### config.mk
export PLATFORM = ihp-sg13g2
export DESIGN_NAME = timer_array
export DESIGN_NICKNAME = d
export VERILOG_FILES = /design/src/rtl/timer_pkg.sv /design/src/rtl/timer_channel.sv /design/src/rtl/timer_array.sv
export SDC_FILE = /design/constraint.sdc
export NUM_CORES = 1
export LEC_CHECK = 0
export ABC_AREA = 1
export CAP_MARGIN = 5
export CORE_ASPECT_RATIO = 0.9
export CORE_MARGIN = 20
export CORE_UTILIZATION = 40
export DETAILED_ROUTE_END_ITERATION = 12
export DONT_BUFFER_PORTS = 1
export HOLD_SLACK_MARGIN = 0.15
export PLACE_DENSITY_LB_ADDON = 0.1
export SYNTH_ARGS = -nofsm -noshare
export SYNTH_HDL_FRONTEND = slang
export SYNTH_HIERARCHICAL = 1
export SYNTH_SLANG_ARGS = --single-unit
### constraint.sdc
create_clock -name clk -period 3.6 [get_ports clk]
set_input_delay 1.08 -clock clk [delete_from_list [all_inputs] [get_ports clk]]
set_output_delay 1.08 -clock clk [all_outputs]
set_load 0.02 [all_outputs]
### src/rtl/timer_pkg.sv
// Shared mode encodings and helpers for the multi-channel timer block.
package timer_pkg;

    localparam int MODE_W = 2;

    localparam logic [MODE_W-1:0] MODE_FREE    = 2'd0;
    localparam logic [MODE_W-1:0] MODE_RELOAD  = 2'd1;
    localparam logic [MODE_W-1:0] MODE_ONESHOT = 2'd2;
    localparam logic [MODE_W-1:0] MODE_CAPTURE = 2'd3;

    // Modes whose overflow lands on the reload value instead of wrapping to zero.
    function automatic logic mode_reloads(input logic [MODE_W-1:0] m);
        return (m == MODE_RELOAD) || (m == MODE_ONESHOT);
    endfunction

endpackage

### src/rtl/timer_channel.sv
// One timer/counter channel: pin synchronisers, falling-edge detect, counter,
// reload and capture registers, and sticky overflow/capture flags.
module timer_channel
    import timer_pkg::*;
#(
    parameter int CNT_W       = 16,
    parameter int SYNC_STAGES = 2
) (
    input  logic              clk,
    input  logic              rst,
    input  logic              tr,
    input  logic              gate,
    input  logic              ct,
    input  logic [MODE_W-1:0] mode,
    input  logic              t_pin,
    input  logic              int_pin,
    input  logic              cap_pin,
    input  logic              wr_en,
    input  logic              wr_sel,
    input  logic [CNT_W-1:0]  wr_data,
    input  logic              clr_ovf,
    input  logic              clr_cap,
    output logic [CNT_W-1:0]  cnt,
    output logic [CNT_W-1:0]  cap,
    output logic              ovf_flag,
    output logic              cap_flag,
    output logic              t_o
);

    localparam logic [CNT_W-1:0] ALL_ONES = '1;
    localparam logic [CNT_W-1:0] ONE      = CNT_W'(1);

    logic [SYNC_STAGES-1:0] r_t_sync;
    logic [SYNC_STAGES-1:0] r_int_sync;
    logic [SYNC_STAGES-1:0] r_cap_sync;
    logic                   r_t_last;
    logic                   r_cap_last;

    logic [CNT_W-1:0] r_cnt;
    logic [CNT_W-1:0] r_reload;
    logic [CNT_W-1:0] r_cap;
    logic             r_ovf_flag;
    logic             r_cap_flag;
    logic             r_t_o;
    logic             r_done;

    logic             w_t_fall;
    logic             w_cap_fall;
    logic             w_int_s;
    logic             w_en;
    logic             w_tick;
    logic             w_wr_cnt;
    logic             w_wr_rld;
    logic             w_ovf;
    logic             w_capture;
    logic             w_done_nx;
    logic [CNT_W-1:0] w_reload_nx;
    logic [CNT_W-1:0] w_cnt_nx;

    // Synchronisers idle high so that leaving reset never looks like a falling edge.
    always_ff @(posedge clk) begin
        if (rst) begin
            r_t_sync   <= '1;
            r_int_sync <= '1;
            r_cap_sync <= '1;
            r_t_last   <= 1'b1;
            r_cap_last <= 1'b1;
        end else begin
            r_t_sync   <= {r_t_sync[SYNC_STAGES-2:0], t_pin};
            r_int_sync <= {r_int_sync[SYNC_STAGES-2:0], int_pin};
            r_cap_sync <= {r_cap_sync[SYNC_STAGES-2:0], cap_pin};
            r_t_last   <= r_t_sync[SYNC_STAGES-1];
            r_cap_last <= r_cap_sync[SYNC_STAGES-1];
        end
    end

    assign w_t_fall   = r_t_last & ~r_t_sync[SYNC_STAGES-1];
    assign w_cap_fall = r_cap_last & ~r_cap_sync[SYNC_STAGES-1];
    assign w_int_s    = r_int_sync[SYNC_STAGES-1];

    always_comb begin
        w_en        = tr & ~r_done & (~gate | w_int_s);
        w_tick      = w_en & (~ct | w_t_fall);
        w_wr_cnt    = wr_en & ~wr_sel;
        w_wr_rld    = wr_en & wr_sel;
        w_reload_nx = w_wr_rld ? wr_data : r_reload;
        // A counter write in the same cycle suppresses the overflow entirely.
        w_ovf       = w_tick & ~w_wr_cnt & (r_cnt == ALL_ONES);
        w_capture   = (mode == MODE_CAPTURE) & w_cap_fall;

        w_cnt_nx = r_cnt;
        if (w_wr_cnt) begin
            w_cnt_nx = wr_data;
        end else if (w_ovf) begin
            w_cnt_nx = mode_reloads(mode) ? w_reload_nx : '0;
        end else if (w_tick) begin
            w_cnt_nx = r_cnt + ONE;
        end

        w_done_nx = r_done;
        if (!tr) begin
            w_done_nx = 1'b0;
        end else if (w_ovf && (mode == MODE_ONESHOT)) begin
            w_done_nx = 1'b1;
        end
    end

    always_ff @(posedge clk) begin
        if (rst) begin
            r_cnt      <= '0;
            r_reload   <= '0;
            r_cap      <= '0;
            r_ovf_flag <= 1'b0;
            r_cap_flag <= 1'b0;
            r_t_o      <= 1'b0;
            r_done     <= 1'b0;
        end else begin
            r_cnt      <= w_cnt_nx;
            r_reload   <= w_reload_nx;
            r_t_o      <= w_ovf;
            r_done     <= w_done_nx;
            r_ovf_flag <= w_ovf | (r_ovf_flag & ~clr_ovf);
            r_cap_flag <= w_capture | (r_cap_flag & ~clr_cap);
            if (w_capture) begin
                r_cap <= r_cnt;
            end
        end
    end

    assign cnt      = r_cnt;
    assign cap      = r_cap;
    assign ovf_flag = r_ovf_flag;
    assign cap_flag = r_cap_flag;
    assign t_o      = r_t_o;

endmodule

### src/rtl/timer_array.sv
// Array of independent timer/counter channels; channel i owns slice i of every
// per-channel bus.
module timer_array
    import timer_pkg::*;
#(
    parameter int CH          = 2,
    parameter int CNT_W       = 16,
    parameter int SYNC_STAGES = 2
) (
    input  logic                 clk,
    input  logic                 rst,
    input  logic [CH-1:0]        tr,
    input  logic [CH-1:0]        gate,
    input  logic [CH-1:0]        ct,
    input  logic [MODE_W*CH-1:0] mode,
    input  logic [CH-1:0]        t_pin,
    input  logic [CH-1:0]        int_pin,
    input  logic [CH-1:0]        cap_pin,
    input  logic [CH-1:0]        wr_en,
    input  logic                 wr_sel,
    input  logic [CNT_W-1:0]     wr_data,
    input  logic [CH-1:0]        clr_ovf,
    input  logic [CH-1:0]        clr_cap,
    output logic [CH*CNT_W-1:0]  cnt,
    output logic [CH*CNT_W-1:0]  cap,
    output logic [CH-1:0]        ovf_flag,
    output logic [CH-1:0]        cap_flag,
    output logic [CH-1:0]        t_o
);

    for (genvar g = 0; g < CH; g++) begin : g_ch
        timer_channel #(
            .CNT_W       (CNT_W),
            .SYNC_STAGES (SYNC_STAGES)
        ) u_ch (
            .clk      (clk),
            .rst      (rst),
            .tr       (tr[g]),
            .gate     (gate[g]),
            .ct       (ct[g]),
            .mode     (mode[g*MODE_W +: MODE_W]),
            .t_pin    (t_pin[g]),
            .int_pin  (int_pin[g]),
            .cap_pin  (cap_pin[g]),
            .wr_en    (wr_en[g]),
            .wr_sel   (wr_sel),
            .wr_data  (wr_data),
            .clr_ovf  (clr_ovf[g]),
            .clr_cap  (clr_cap[g]),
            .cnt      (cnt[g*CNT_W +: CNT_W]),
            .cap      (cap[g*CNT_W +: CNT_W]),
            .ovf_flag (ovf_flag[g]),
            .cap_flag (cap_flag[g]),
            .t_o      (t_o[g])
        );
    end

endmodule

## After elaboration in Yosys (flattened, before gate mapping)

Cells that the tools add are included.
Widths: inputs -> output; s select.

- Add/subtract/negate cells: 2
- Equal/unequal tests: 8
- Multiplexer cells: 10
- Bitwise gates (word level): 51
- Reduce and logical (&&, ||, !) cells: 8

Operator list:

| kind | count |
|---|---|
| $mux 16 | 10 |
| $add 16x1->16 const B | 2 |
| $eq 16x16->1 const B | 2 |
| $and 1x1->1 | 24 |
| $not 1->1 | 19 |
| $eq 2x2->1 const B | 4 |
| $or 1x1->1 | 8 |
| $reduce_bool 3->1 | 2 |
| $eq 2x1->1 const B | 2 |
| $reduce_or 2->1 | 2 |
| $logic_and 1x1->1 | 2 |
| $logic_or 1x1->1 | 2 |

- Register bits after elaboration: 120
- Bits of input ports: 41
- Output and inout bits: 70
- Word-level logic and storage cells: 103

## Longest topological paths before layout

Gate-level depths: netlist of run 1.

- Word-level depth: 8
- Gate-level depth with buffers: 13
- Depth with buffers taken out: 13

## Hierarchy

The synthesis of run 1 kept the hierarchy.

Modules (own cells, without submodules):

| module | instances | cells an instance | area each (µm²) | seq. area each (µm²) |
|---|---|---|---|---|
| timer_channel | 2 | 405 | 5898.6 | 2939.3 |

## Worst setup path after synthesis of run 1

OpenSTA, ideal clock, no wires.

- Kind: input -> register
- Start: input wr_en[0]
- End: register g_ch[0].u_ch.r_cnt[10]
- Setup time: 121 ps
- Arrival: 2050 ps
- Data required time: 3479 ps
- Setup slack: 1429 ps
- Cell stages on the path: 11
- Path buffers: 3
- Cell sequence: nor2b_1 > buf_8 > inv_1 > nand3_1 > buf_1 > nor2_2 > buf_8 > nand4_1 > nand2_1 > nand2_2 > a21oi_2

- Cells in the longest elaborated chain, start to end: 6

RTL lines:

| element | line | RTL |
|---|---|---|
| start, declared | timer_array.sv:19 | `input logic [CH-1:0] wr_en,` |
| $and 1x1->1 | timer_channel.sv:84 | `w_wr_cnt = wr_en & ~wr_sel;` |
| $not 1->1 | timer_channel.sv:88 | `w_ovf = w_tick & ~w_wr_cnt & (r_cnt == ALL_ONES);` |
| $and 1x1->1 (2 in series) | timer_channel.sv:88 |  |
| $mux 16 | timer_channel.sv:94 | `end else if (w_ovf) begin` |
| $mux 16 | timer_channel.sv:92 | `if (w_wr_cnt) begin` |
| end signal, assigned | timer_channel.sv:118 | `r_cnt <= w_cnt_nx;` |
| end, declared | timer_channel.sv:39 | `logic [CNT_W-1:0] r_cnt;` |

Parallel ways exist; a longest one is shown, timed or not.
A chain may end at the register's enable or synchronous reset.

## Worst setup path after layout of run 1

- Start: register g_ch[0].u_ch.r_cnt[1]
- End: register g_ch[0].u_ch.r_done

- Cells in the longest elaborated chain, start to end: 3

RTL lines:

| element | line | RTL |
|---|---|---|
| $eq 16x16->1 | timer_channel.sv:88 |  |
| $and 1x1->1 | timer_channel.sv:88 |  |
| $logic_and 1x1->1 | timer_channel.sv:103 | `end else if (w_ovf && (mode == MODE_ONESHOT)) begin` |
| end signal, assigned | timer_channel.sv:121 | `r_done <= w_done_nx;` |
| end, declared | timer_channel.sv:45 | `logic r_done;` |

Every way passes these cells.

==> results of run 1 <==
[how the worst max path moves through the flow]
stage	end	slack, ns
5_1_grt	g_ch[0].u_ch/r_done$_SDFFE_PP0P_	0.97
3_5_place_dp	g_ch[0].u_ch/cnt[14]$_SDFFE_PP0P_	1.07
6_report	g_ch[0].u_ch/r_done$_SDFFE_PP0P_	1.21
2_1_floorplan	g_ch[0].u_ch/cnt[10]$_SDFFE_PP0P_	1.43
3_3_place_gp	g_ch[1].u_ch/cnt[6]$_SDFFE_PP0P_	1.15
4_1_cts	g_ch[0].u_ch/r_done$_SDFFE_PP0P_	1.28
[area by class of cell]
cell class | count | area share [%]
repair buffers | 52 | 2.70
inverters | 140 | 5.46
multi-input cells | 504 | 32.4
clock inverters | 8 | 0.312
clock buffers | 49 | 10.8
tie cells | 120 | 6.24
flip-flops and latches | 120 | 42.1
[synth_stat cells]
cell           instances
nand3_1               10
o21ai_1               62
buf_8                 16
a21oi_1              116
tiehi                  2
buf_4                  2
nand4_1               40
dlygate4sd2_1          4
nand2_1              114
nand2_2               20
inv_1                140
dfrbpq_1             120
xor2_1                 2
nor3_1                10
nand2b_1              26
nor2_1                68
nor3_2                 6
nor2_2                 2
buf_1                 22
a21oi_2               20
nor2b_1                8
[where the power goes]
group          total, mW  switching (mW)  internal [mW]
registers           1.89          0.0395           1.85
logic              0.170           0.117         0.0534
clock network       1.84           0.514           1.32
total               3.89           0.670           3.22
[sequential cells by signal, indices dropped and copies added, names as in the netlist]
register / cells
g_ch.u_ch/r_cap_last: 2
g_ch.u_ch/r_t_last: 2
g_ch.u_ch/r_done: 2
g_ch.u_ch/ovf_flag: 2
g_ch.u_ch/cap_flag: 2
g_ch.u_ch/t_o: 2
g_ch.u_ch/r_t_sync: 4
g_ch.u_ch/r_int_sync: 4
g_ch.u_ch/r_reload: 32
g_ch.u_ch/cap: 32
g_ch.u_ch/r_cap_sync: 4
g_ch.u_ch/cnt: 32
[critical path, delay by kind of cell (launching register included)]
kind	cells	cell delay (ns)
flops	1	0.29
buf+inv	3	0.43
simple gates	8	1.47
compound gates	1	0.06
[layer usage]
layer / track usage, % / vias up
Metal5: 0 / -
Metal4: 0.0972 / 0
Metal3: 12.7 / 48
Metal2: 15.9 / 2328
Metal1: - / 2939
[cell families (layout without fill, tap and decap cells)]
kind of cell / count (synthesis) / count (layout) / share of synthesized area, %
buf+inv: 184 / 249 / 11.8
other cells: 2 / 120 / 0.123
compound gates: 198 / 198 / 16.1
xor+xnor: 2 / 2 / 0.246
flops: 120 / 120 / 49.8
simple gates: 304 / 304 / 21.9
[through the flow]
step	worst slack [ns]	power, mW
finish	1.21	3.89
global route	0.968	4.02
CTS	1.28	3.92
detailed placement	1.07	2.07
global placement	1.15	2.07
floorplan	1.43	2.05
==> impl_metrics.toml, run 1 <==
[worst_hold_path]
hold_path.class = "reg -> reg"
min_to = "g_ch[1].u_ch/r_t_sync[1]$_SDFF_PP1_"
min-delay-start = "g_ch[1].u_ch/r_t_sync[0]$_SDFF_PP1_"
worstHoldPathCells = 1

[routing]
avgRoutedWirePerCell_um = 23.8
wl_metal3_um = 11600
routed.top_layer = "Metal4"
dr_wl_metal4_um = 490
drtAntennaViolNets = 0
drt-initial-drc-count = 165
totalWireLength_um = 23700
metal2_length_um = 11600
drc = 0
num_vias = 5315
post_drt_via_cell_ratio = 5.35
firstDrtPassIters = 4

[clock_tree]
cts_setup_buffers = 0
numCtsBuffers = 49
cts_tree = "done"
insertion_delay_ns = 0.37
cts_resized = 0
clockRootBuffer = "buf_8"
clock-sinks = 120
cts.hold.buffers_added = 0
cts-root-to-sink-buffers = 3
clk_pin_slew_ns = 0.02
htree_levels = 5

[finish]
stdcell_area_um2 = 14000
layout_common_cells = "inv_1, dfrbpq_1, tiehi, a21oi_1, nand2_1"
multi_input_area_um2 = 4520
num-nets-final = 1028
fill_cells = 1713
mostFrequentLayoutCell = "inv_1"
utilization_pct = 48.7
seq_area_um2 = 5880
diodes = 0
drive_above_1_share_pct = 9.77
instances_no_fill = 993
syn2layout_area_growth_pct = 18.3

[floorplan]
nWellTaps = 0
die-area_um2 = 44900
ios = 111
die_y_um = 203
die_w_um = 221
rows = 42
fp.coreArea_um2 = 28700
start_util_pct = 41.2

[placement]
placed_cells = 936
port_buffers = 0
gp_congestion = 0.494
post-dp-hpwl_um = 18600
dpl-instance-area_um2 = 12400

[run]
maxCapViolations = 0

[timing]
timing.fmax_mhz = 419
clock_skew_ns = 0.00580
tightest_slew_ns = 0.409
holdWs_ns = 0.262
rsz0062_at_grt = "false"
finalSetupTns_ns = 0
setup_viol = 0
drv_fanout = 1
hold_viol = 0
period_share_pct = 66.4
slew_headroom_pct = 83.7
slew_viol_final = 0
fin_crit_ns = 2.39

[worst_setup_path]
critPathRequiredTime_ns = 3.83
arrival_ns = 2.62
r2r-end = "g_ch[0].u_ch/r_done$_SDFFE_PP0P_"
slowest_delay_ns = 0.29
crit_path_end_kind = "flop"
critPathLaunch = "g_ch[0].u_ch/cnt[1]$_SDFFE_PP0P_"
crit_chain = "nand3_1 > nor3_2 > nand4_1 > nor3_2 > nand4_1 > nor3_2 > buf_1 > buf_1 > nand2_1 > inv_1 > a21oi_1 > nor3_1"
path_class = "reg -> reg"
cp_slowest_cell = "dfrbpq_1"
rr_startpoint = "g_ch[0].u_ch/cnt[1]$_SDFFE_PP0P_"
r2r_cells = 12
reg2reg_slack_ns = 1.21
cp_common_cell = "nor3_2"
worstPathMaxFanout = 8
cp-start-kind = "flop"

[global_routing]
grt_antenna_before_repair = 0
track_usage_pct = 7.11
grt_max_degree = 75
grt_overflow = 0
first_global_vias = 5459
grt_pass1_wl_um = 36200

[outcome]
status = "finished, violations left"
violations = "max-fanout violations"

[synthesis]
avgSynthCellArea_um2 = 14.6
ys_types = 21
ys_seq_elements = 120
synthCells = 810
synthTopCellsByArea = "dfrbpq_1, a21oi_1, nand2_1, inv_1, o21ai_1"
yosys.area.top_type = "dfrbpq_1"
synth.cell_area_um2 = 11800
synth_top_area_share_pct = 49.8
ys_seq_area_share_pct = 49.8
yosysWarnings = 5

[power]
ir_drop_v = 0.00483
power.density_nw_per_um2 = 279
p_leak_nw = 986
Note: power is estimated with default switching activity, not from simulation.
==> inputs of run 2 (changes only) <==
==> constraint.sdc (replaced) <==
create_clock -name clk -period 2.2 [get_ports clk]
set_input_delay 0.66 -clock clk [delete_from_list [all_inputs] [get_ports clk]]
set_output_delay 0.66 -clock clk [all_outputs]
set_load 0.02 [all_outputs]
==> run 2 against run 1 <==
Net effect:
- the flow still finishes with violations (max-fanout violations)
- clock skew rose by 0.0075 ns
- cell area rose by 1.4%
- final cell count rose by 2.6%
- clock-buffer cell count did not move
- flip-flop and latch count did not move
- largest power group unchanged
==> impl_metrics.toml, run 2 (synthesis results as in run 1) <==
[worst_setup_path]
crit_path_end_kind = "flop"
cp_common_cell = "nand2_1"
arrival_ns = 2.19
worstPathMaxFanout = 5
path_class = "reg -> reg"
r2r_cells = 14
crit_chain = "buf_1 > nand2_1 > nor3_1 > nand4_1 > nor3_1 > nand3_1 > nor3_1 > nand3_1 > nand2_1 > nand2_1 > nor2b_1 > nand2_1 > nand2_1 > a21oi_1"
cp_slowest_cell = "nand4_1"
cp-start-kind = "flop"
slowest_delay_ns = 0.25
critPathRequiredTime_ns = 2.45

[global_routing]
grt_max_degree = 75
first_global_vias = 5689
grt_antenna_before_repair = 0
track_usage_pct = 7.40
grt_pass1_wl_um = 37800
grt_overflow = 0

[power]
power_mw = 6.39
power.density_nw_per_um2 = 452
ir_drop_v = 0.00600
p_leak_nw = 967

[clock_tree]
cts.hold.buffers_added = 0
clockRootBuffer = "buf_8"
cts_setup_buffers = 0
cts_resized = 0
htree_levels = 5
clock-sinks = 120
cts-root-to-sink-buffers = 3
insertion_delay_ns = 0.37
numCtsBuffers = 49
cts_tree = "done"
clk_pin_slew_ns = 0.02

[run]
maxCapViolations = 0

[finish]
mostFrequentLayoutCell = "inv_1"
diodes = 0
instances_no_fill = 1019
syn2layout_area_growth_pct = 19.9
layout_common_cells = "inv_1, dfrbpq_1, tiehi, a21oi_1, nand2_1"
drive_above_1_share_pct = 9.81
num-nets-final = 1054
stdcell_area_um2 = 14100

[routing]
num_vias = 5499
drt-initial-drc-count = 204
avgRoutedWirePerCell_um = 23.9
post_drt_via_cell_ratio = 5.40
totalWireLength_um = 24400
drc = 0
drtAntennaViolNets = 0
firstDrtPassIters = 4

[outcome]
status = "finished, violations left"
violations = "max-fanout violations"

[floorplan]
die_y_um = 203
rows = 42
die_w_um = 221
die-area_um2 = 44900
fp.coreArea_um2 = 28700
start_util_pct = 41.2
nWellTaps = 0
ios = 111

[placement]
dpl-instance-area_um2 = 12600
gp_congestion = 0.493
port_buffers = 0
post-dp-hpwl_um = 19300
placed_cells = 957

[timing]
slew_headroom_pct = 82.7
setup_viol = 0
drv_fanout = 1
rsz0062_at_grt = "false"
clock_skew_ns = 0.0133
period_share_pct = 88.2
holdWs_ns = 0.260
timing.fmax_mhz = 515
slew_viol_final = 0
fin_crit_ns = 1.94
tightest_slew_ns = 0.433
hold_viol = 0
finalSetupTns_ns = 0

[worst_hold_path]
hold_path.class = "reg -> reg"
worstHoldPathCells = 1
==> run 2: cell types whose count changed in the layout (fill, tap and decap cells not counted), sizes merged <==
cell	previous run	this run
buf	101	127
==> run 2: stage by stage <==
step	util [%]	worst slack (ns)
2_1_floorplan	-	0.449
3_3_place_gp	43.8	0.311
3_5_place_dp	43.8	0.205
4_1_cts	49.2	0.202
5_1_grt	49.4	0.0119
6_report	49.4	0.259
==> run 2: layout make-up <==
type,count,area (um2)
multi-input cells,504,4520
fillers,1752,14500
clock inverters,8,43.5
tie cells,120,871
clock buffers,49,1500
repair buffers,78,572
flip-flops and latches,120,5880
inverters,140,762
==> run 2: worst max-delay path, delay by kind of cell, from the launching register on <==
kind	cells	cell delay [ns]
simple gates	12	1.40
buf+inv	1	0.18
compound gates	1	0.05
flops	1	0.18
==> run 2: final timing paths <==
| path | slack [ns] | end | startpoint |
|---|---|---|---|
| min reg2reg | 0.26 | g_ch[1].u_ch/r_t_sync[1]$_SDFF_PP1_ | g_ch[1].u_ch/r_t_sync[0]$_SDFF_PP1_ |
| min | 0.26 | g_ch[1].u_ch/r_t_sync[1]$_SDFF_PP1_ | g_ch[1].u_ch/r_t_sync[0]$_SDFF_PP1_ |
| max reg2reg | 0.26 | g_ch[1].u_ch/cnt[15]$_SDFFE_PP0P_ | g_ch[1].u_ch/cnt[0]$_SDFFE_PP0P_ |
| max | 0.26 | g_ch[1].u_ch/cnt[15]$_SDFFE_PP0P_ | g_ch[1].u_ch/cnt[0]$_SDFFE_PP0P_ |
==> run 2: layer usage <==
metal	routed length [um]	part of all wire, %	GRT usage [%]
Metal2	11900	49	16.8
Metal3	11800	49	13.0
Metal4	648	2.7	0.136
Metal5	0	0	0
==> run 2: power breakdown <==
part / internal, mW / switching (mW)
Sequential: 3.02 / 0.0457
Clock: 2.16 / 0.851
Combinational: 0.0928 / 0.214
==> inputs of run 3 (changes only) <==
--- a/config.mk
+++ b/config.mk
@@ -12,7 +12,9 @@
 export CORE_UTILIZATION = 40
 export DETAILED_ROUTE_END_ITERATION = 12
 export DONT_BUFFER_PORTS = 1
+export GPL_TIMING_DRIVEN = 0
 export HOLD_SLACK_MARGIN = 0.15
+export MAX_ROUTING_LAYER = Metal4
 export PLACE_DENSITY_LB_ADDON = 0.1
 export SYNTH_ARGS = -nofsm -noshare
 export SYNTH_HDL_FRONTEND = slang
==> run 3 against run 2 <==
Net effect:
- the run still ends with max-fanout violations unresolved
- final cell count rose by 2.4%
- clock skew is 0.0010 ns higher
- global-route usage increased by 3.3 points
- combinational power rose by 11%
- setup slack lost 0.089 ns
- flip-flop and latch count stayed put
- sequential share of layout area is 1.4 points lower
- maximum frequency shrank 4.4%
- largest power group unchanged
==> impl_metrics.toml, run 3 (synthesis results as in run 1) <==
[worst_setup_path]
critPathRequiredTime_ns = 2.44
cp-start-kind = "input pin"
worstPathMaxFanout = 8
arrival_ns = 2.27
path_class = "in -> reg"
crit_path_end_kind = "flop"

[worst_hold_path]
hold_path.class = "reg -> reg"

[global_routing]
grt_antenna_before_repair = 0
grt_max_degree = 17
grt_overflow = 0
first_global_vias = 5660
grt_pass1_wl_um = 39100
track_usage_pct = 10.7

[finish]
layout_common_cells = "inv_1, tiehi, a21oi_1, nand2_1, dfrbpq_1"
drive_above_1_share_pct = 12.4
instances_no_fill = 1043
num-nets-final = 1078
syn2layout_area_growth_pct = 24.3
diodes = 0
mostFrequentLayoutCell = "inv_1"
fill_cells = 1693

[clock_tree]
clockRootBuffer = "buf_8"
htree_levels = 5
cts-root-to-sink-buffers = 3
cts.hold.buffers_added = 0
cts_tree = "done"
clock-sinks = 120
insertion_delay_ns = 0.37
numCtsBuffers = 49
clk_pin_slew_ns = 0.02

[power]
p_leak_nw = 953
ir_drop_v = 0.00638
power.density_nw_per_um2 = 440

[placement]
pre_cts_ws_ns = -0.191
placed_cells = 969
gp_congestion = 0.610
port_buffers = 0
post-dp-hpwl_um = 20600

[routing]
totalWireLength_um = 25700
drtAntennaViolNets = 0
drc = 0
drt-initial-drc-count = 194
firstDrtPassIters = 4
avgRoutedWirePerCell_um = 24.6
post_drt_via_cell_ratio = 5.21
num_vias = 5432

[timing]
setup_viol = 0
clock_skew_ns = 0.0143
period_share_pct = 92.3
rsz0062_at_grt = "true"
finalWorstSetupSlack_ns = 0.170
timing.fmax_mhz = 493
slew_headroom_pct = 83.4
fin_crit_ns = 2.03
holdWs_ns = 0.262
tightest_slew_ns = 0.416
drv_fanout = 1
slew_viol_final = 0
finalSetupTns_ns = 0
hold_viol = 0

[floorplan]
fp.coreArea_um2 = 28700
die-area_um2 = 44900
ios = 111
die_y_um = 203
rows = 42
start_util_pct = 41.2
nWellTaps = 0
die_w_um = 221

[outcome]
violations = "max-fanout violations"
status = "finished, violations left"

[run]
maxCapViolations = 0
[run 3: cell count changes in the layout (fill, tap and decap cells not counted), sizes merged]
cell / change
buf: +20
dlygate4sd2: +4
[run 3: cell type report]
class | instances | area (um2) | area share [%]
clock inverter | 8 | 43.5 | 0.297
multi-input combinational | 504 | 4520 | 30.8
sequential | 120 | 5890 | 40.2
clock buffer | 49 | 1500 | 10.3
buffer | 44 | 624 | 4.26
tie | 120 | 871 | 5.94
timing repair buffer | 58 | 454 | 3.09
inverter | 140 | 762 | 5.20
[run 3: final timing paths]
kind,startpoint,end,slack (ns),cells past startpoint
worst max-delay path,wr_en[1],g_ch[1].u_ch/cnt[14]$_SDFFE_PP0P_,0.17,13
worst min-delay path,g_ch[1].u_ch/r_t_sync[0]$_SDFF_PP1_,g_ch[1].u_ch/r_t_sync[1]$_SDFF_PP1_,0.26,1
worst max register to register,g_ch[1].u_ch/cnt[1]$_SDFFE_PP0P_,g_ch[1].u_ch/cnt[11]$_SDFFE_PP0P_,0.17,15
worst min register to register,g_ch[1].u_ch/r_t_sync[0]$_SDFF_PP1_,g_ch[1].u_ch/r_t_sync[1]$_SDFF_PP1_,0.26,1
[run 3: repair_timing]
action / in CTS / in global routing
endpoints found under the setup margin: 12 / 23
setup buffers: 3 / 11
endpoints found under the hold margin: 0 / 0
gates resized for setup: 4 / 11
pin swaps: 1 / 6
[run 3: metrics by stage]
step	util (%)	total power, mW	area (um2)
2_1_floorplan	-	3.35	12700
3_3_place_gp	44.2	3.43	12700
3_5_place_dp	45.2	3.45	13000
4_1_cts	50.7	6.49	14500
5_1_grt	51.2	6.67	14700
6_report	51.2	6.45	14700
[run 3: where the power goes]
group          internal (mW)  switching (mW)
combinational          0.121           0.219
sequential              3.03          0.0636
clock                   2.16           0.855
total                   5.31            1.14
[run 3: worst max-delay path: stages]
cell and delay [ns]:
nor2b_1 0.07, buf_8 0.08, buf_1 0.14, inv_1 0.18
nand3_1 0.11, buf_1 0.17, nor2_2 0.22, buf_8 0.13
buf_1 0.15, nand4_1 0.18, nand2_1 0.07, nand2_2 0.05
a21oi_2 0.06
[run 3: routing by layer]
layer | global-route usage [%] | up-vias | wire [um]
Metal5 | - | - | 0
Metal4 | 0.136 | 0 | 451
Metal3 | 13.6 | 50 | 12500
Metal2 | 17.5 | 2340 | 12700
Metal1 | - | 3042 | -
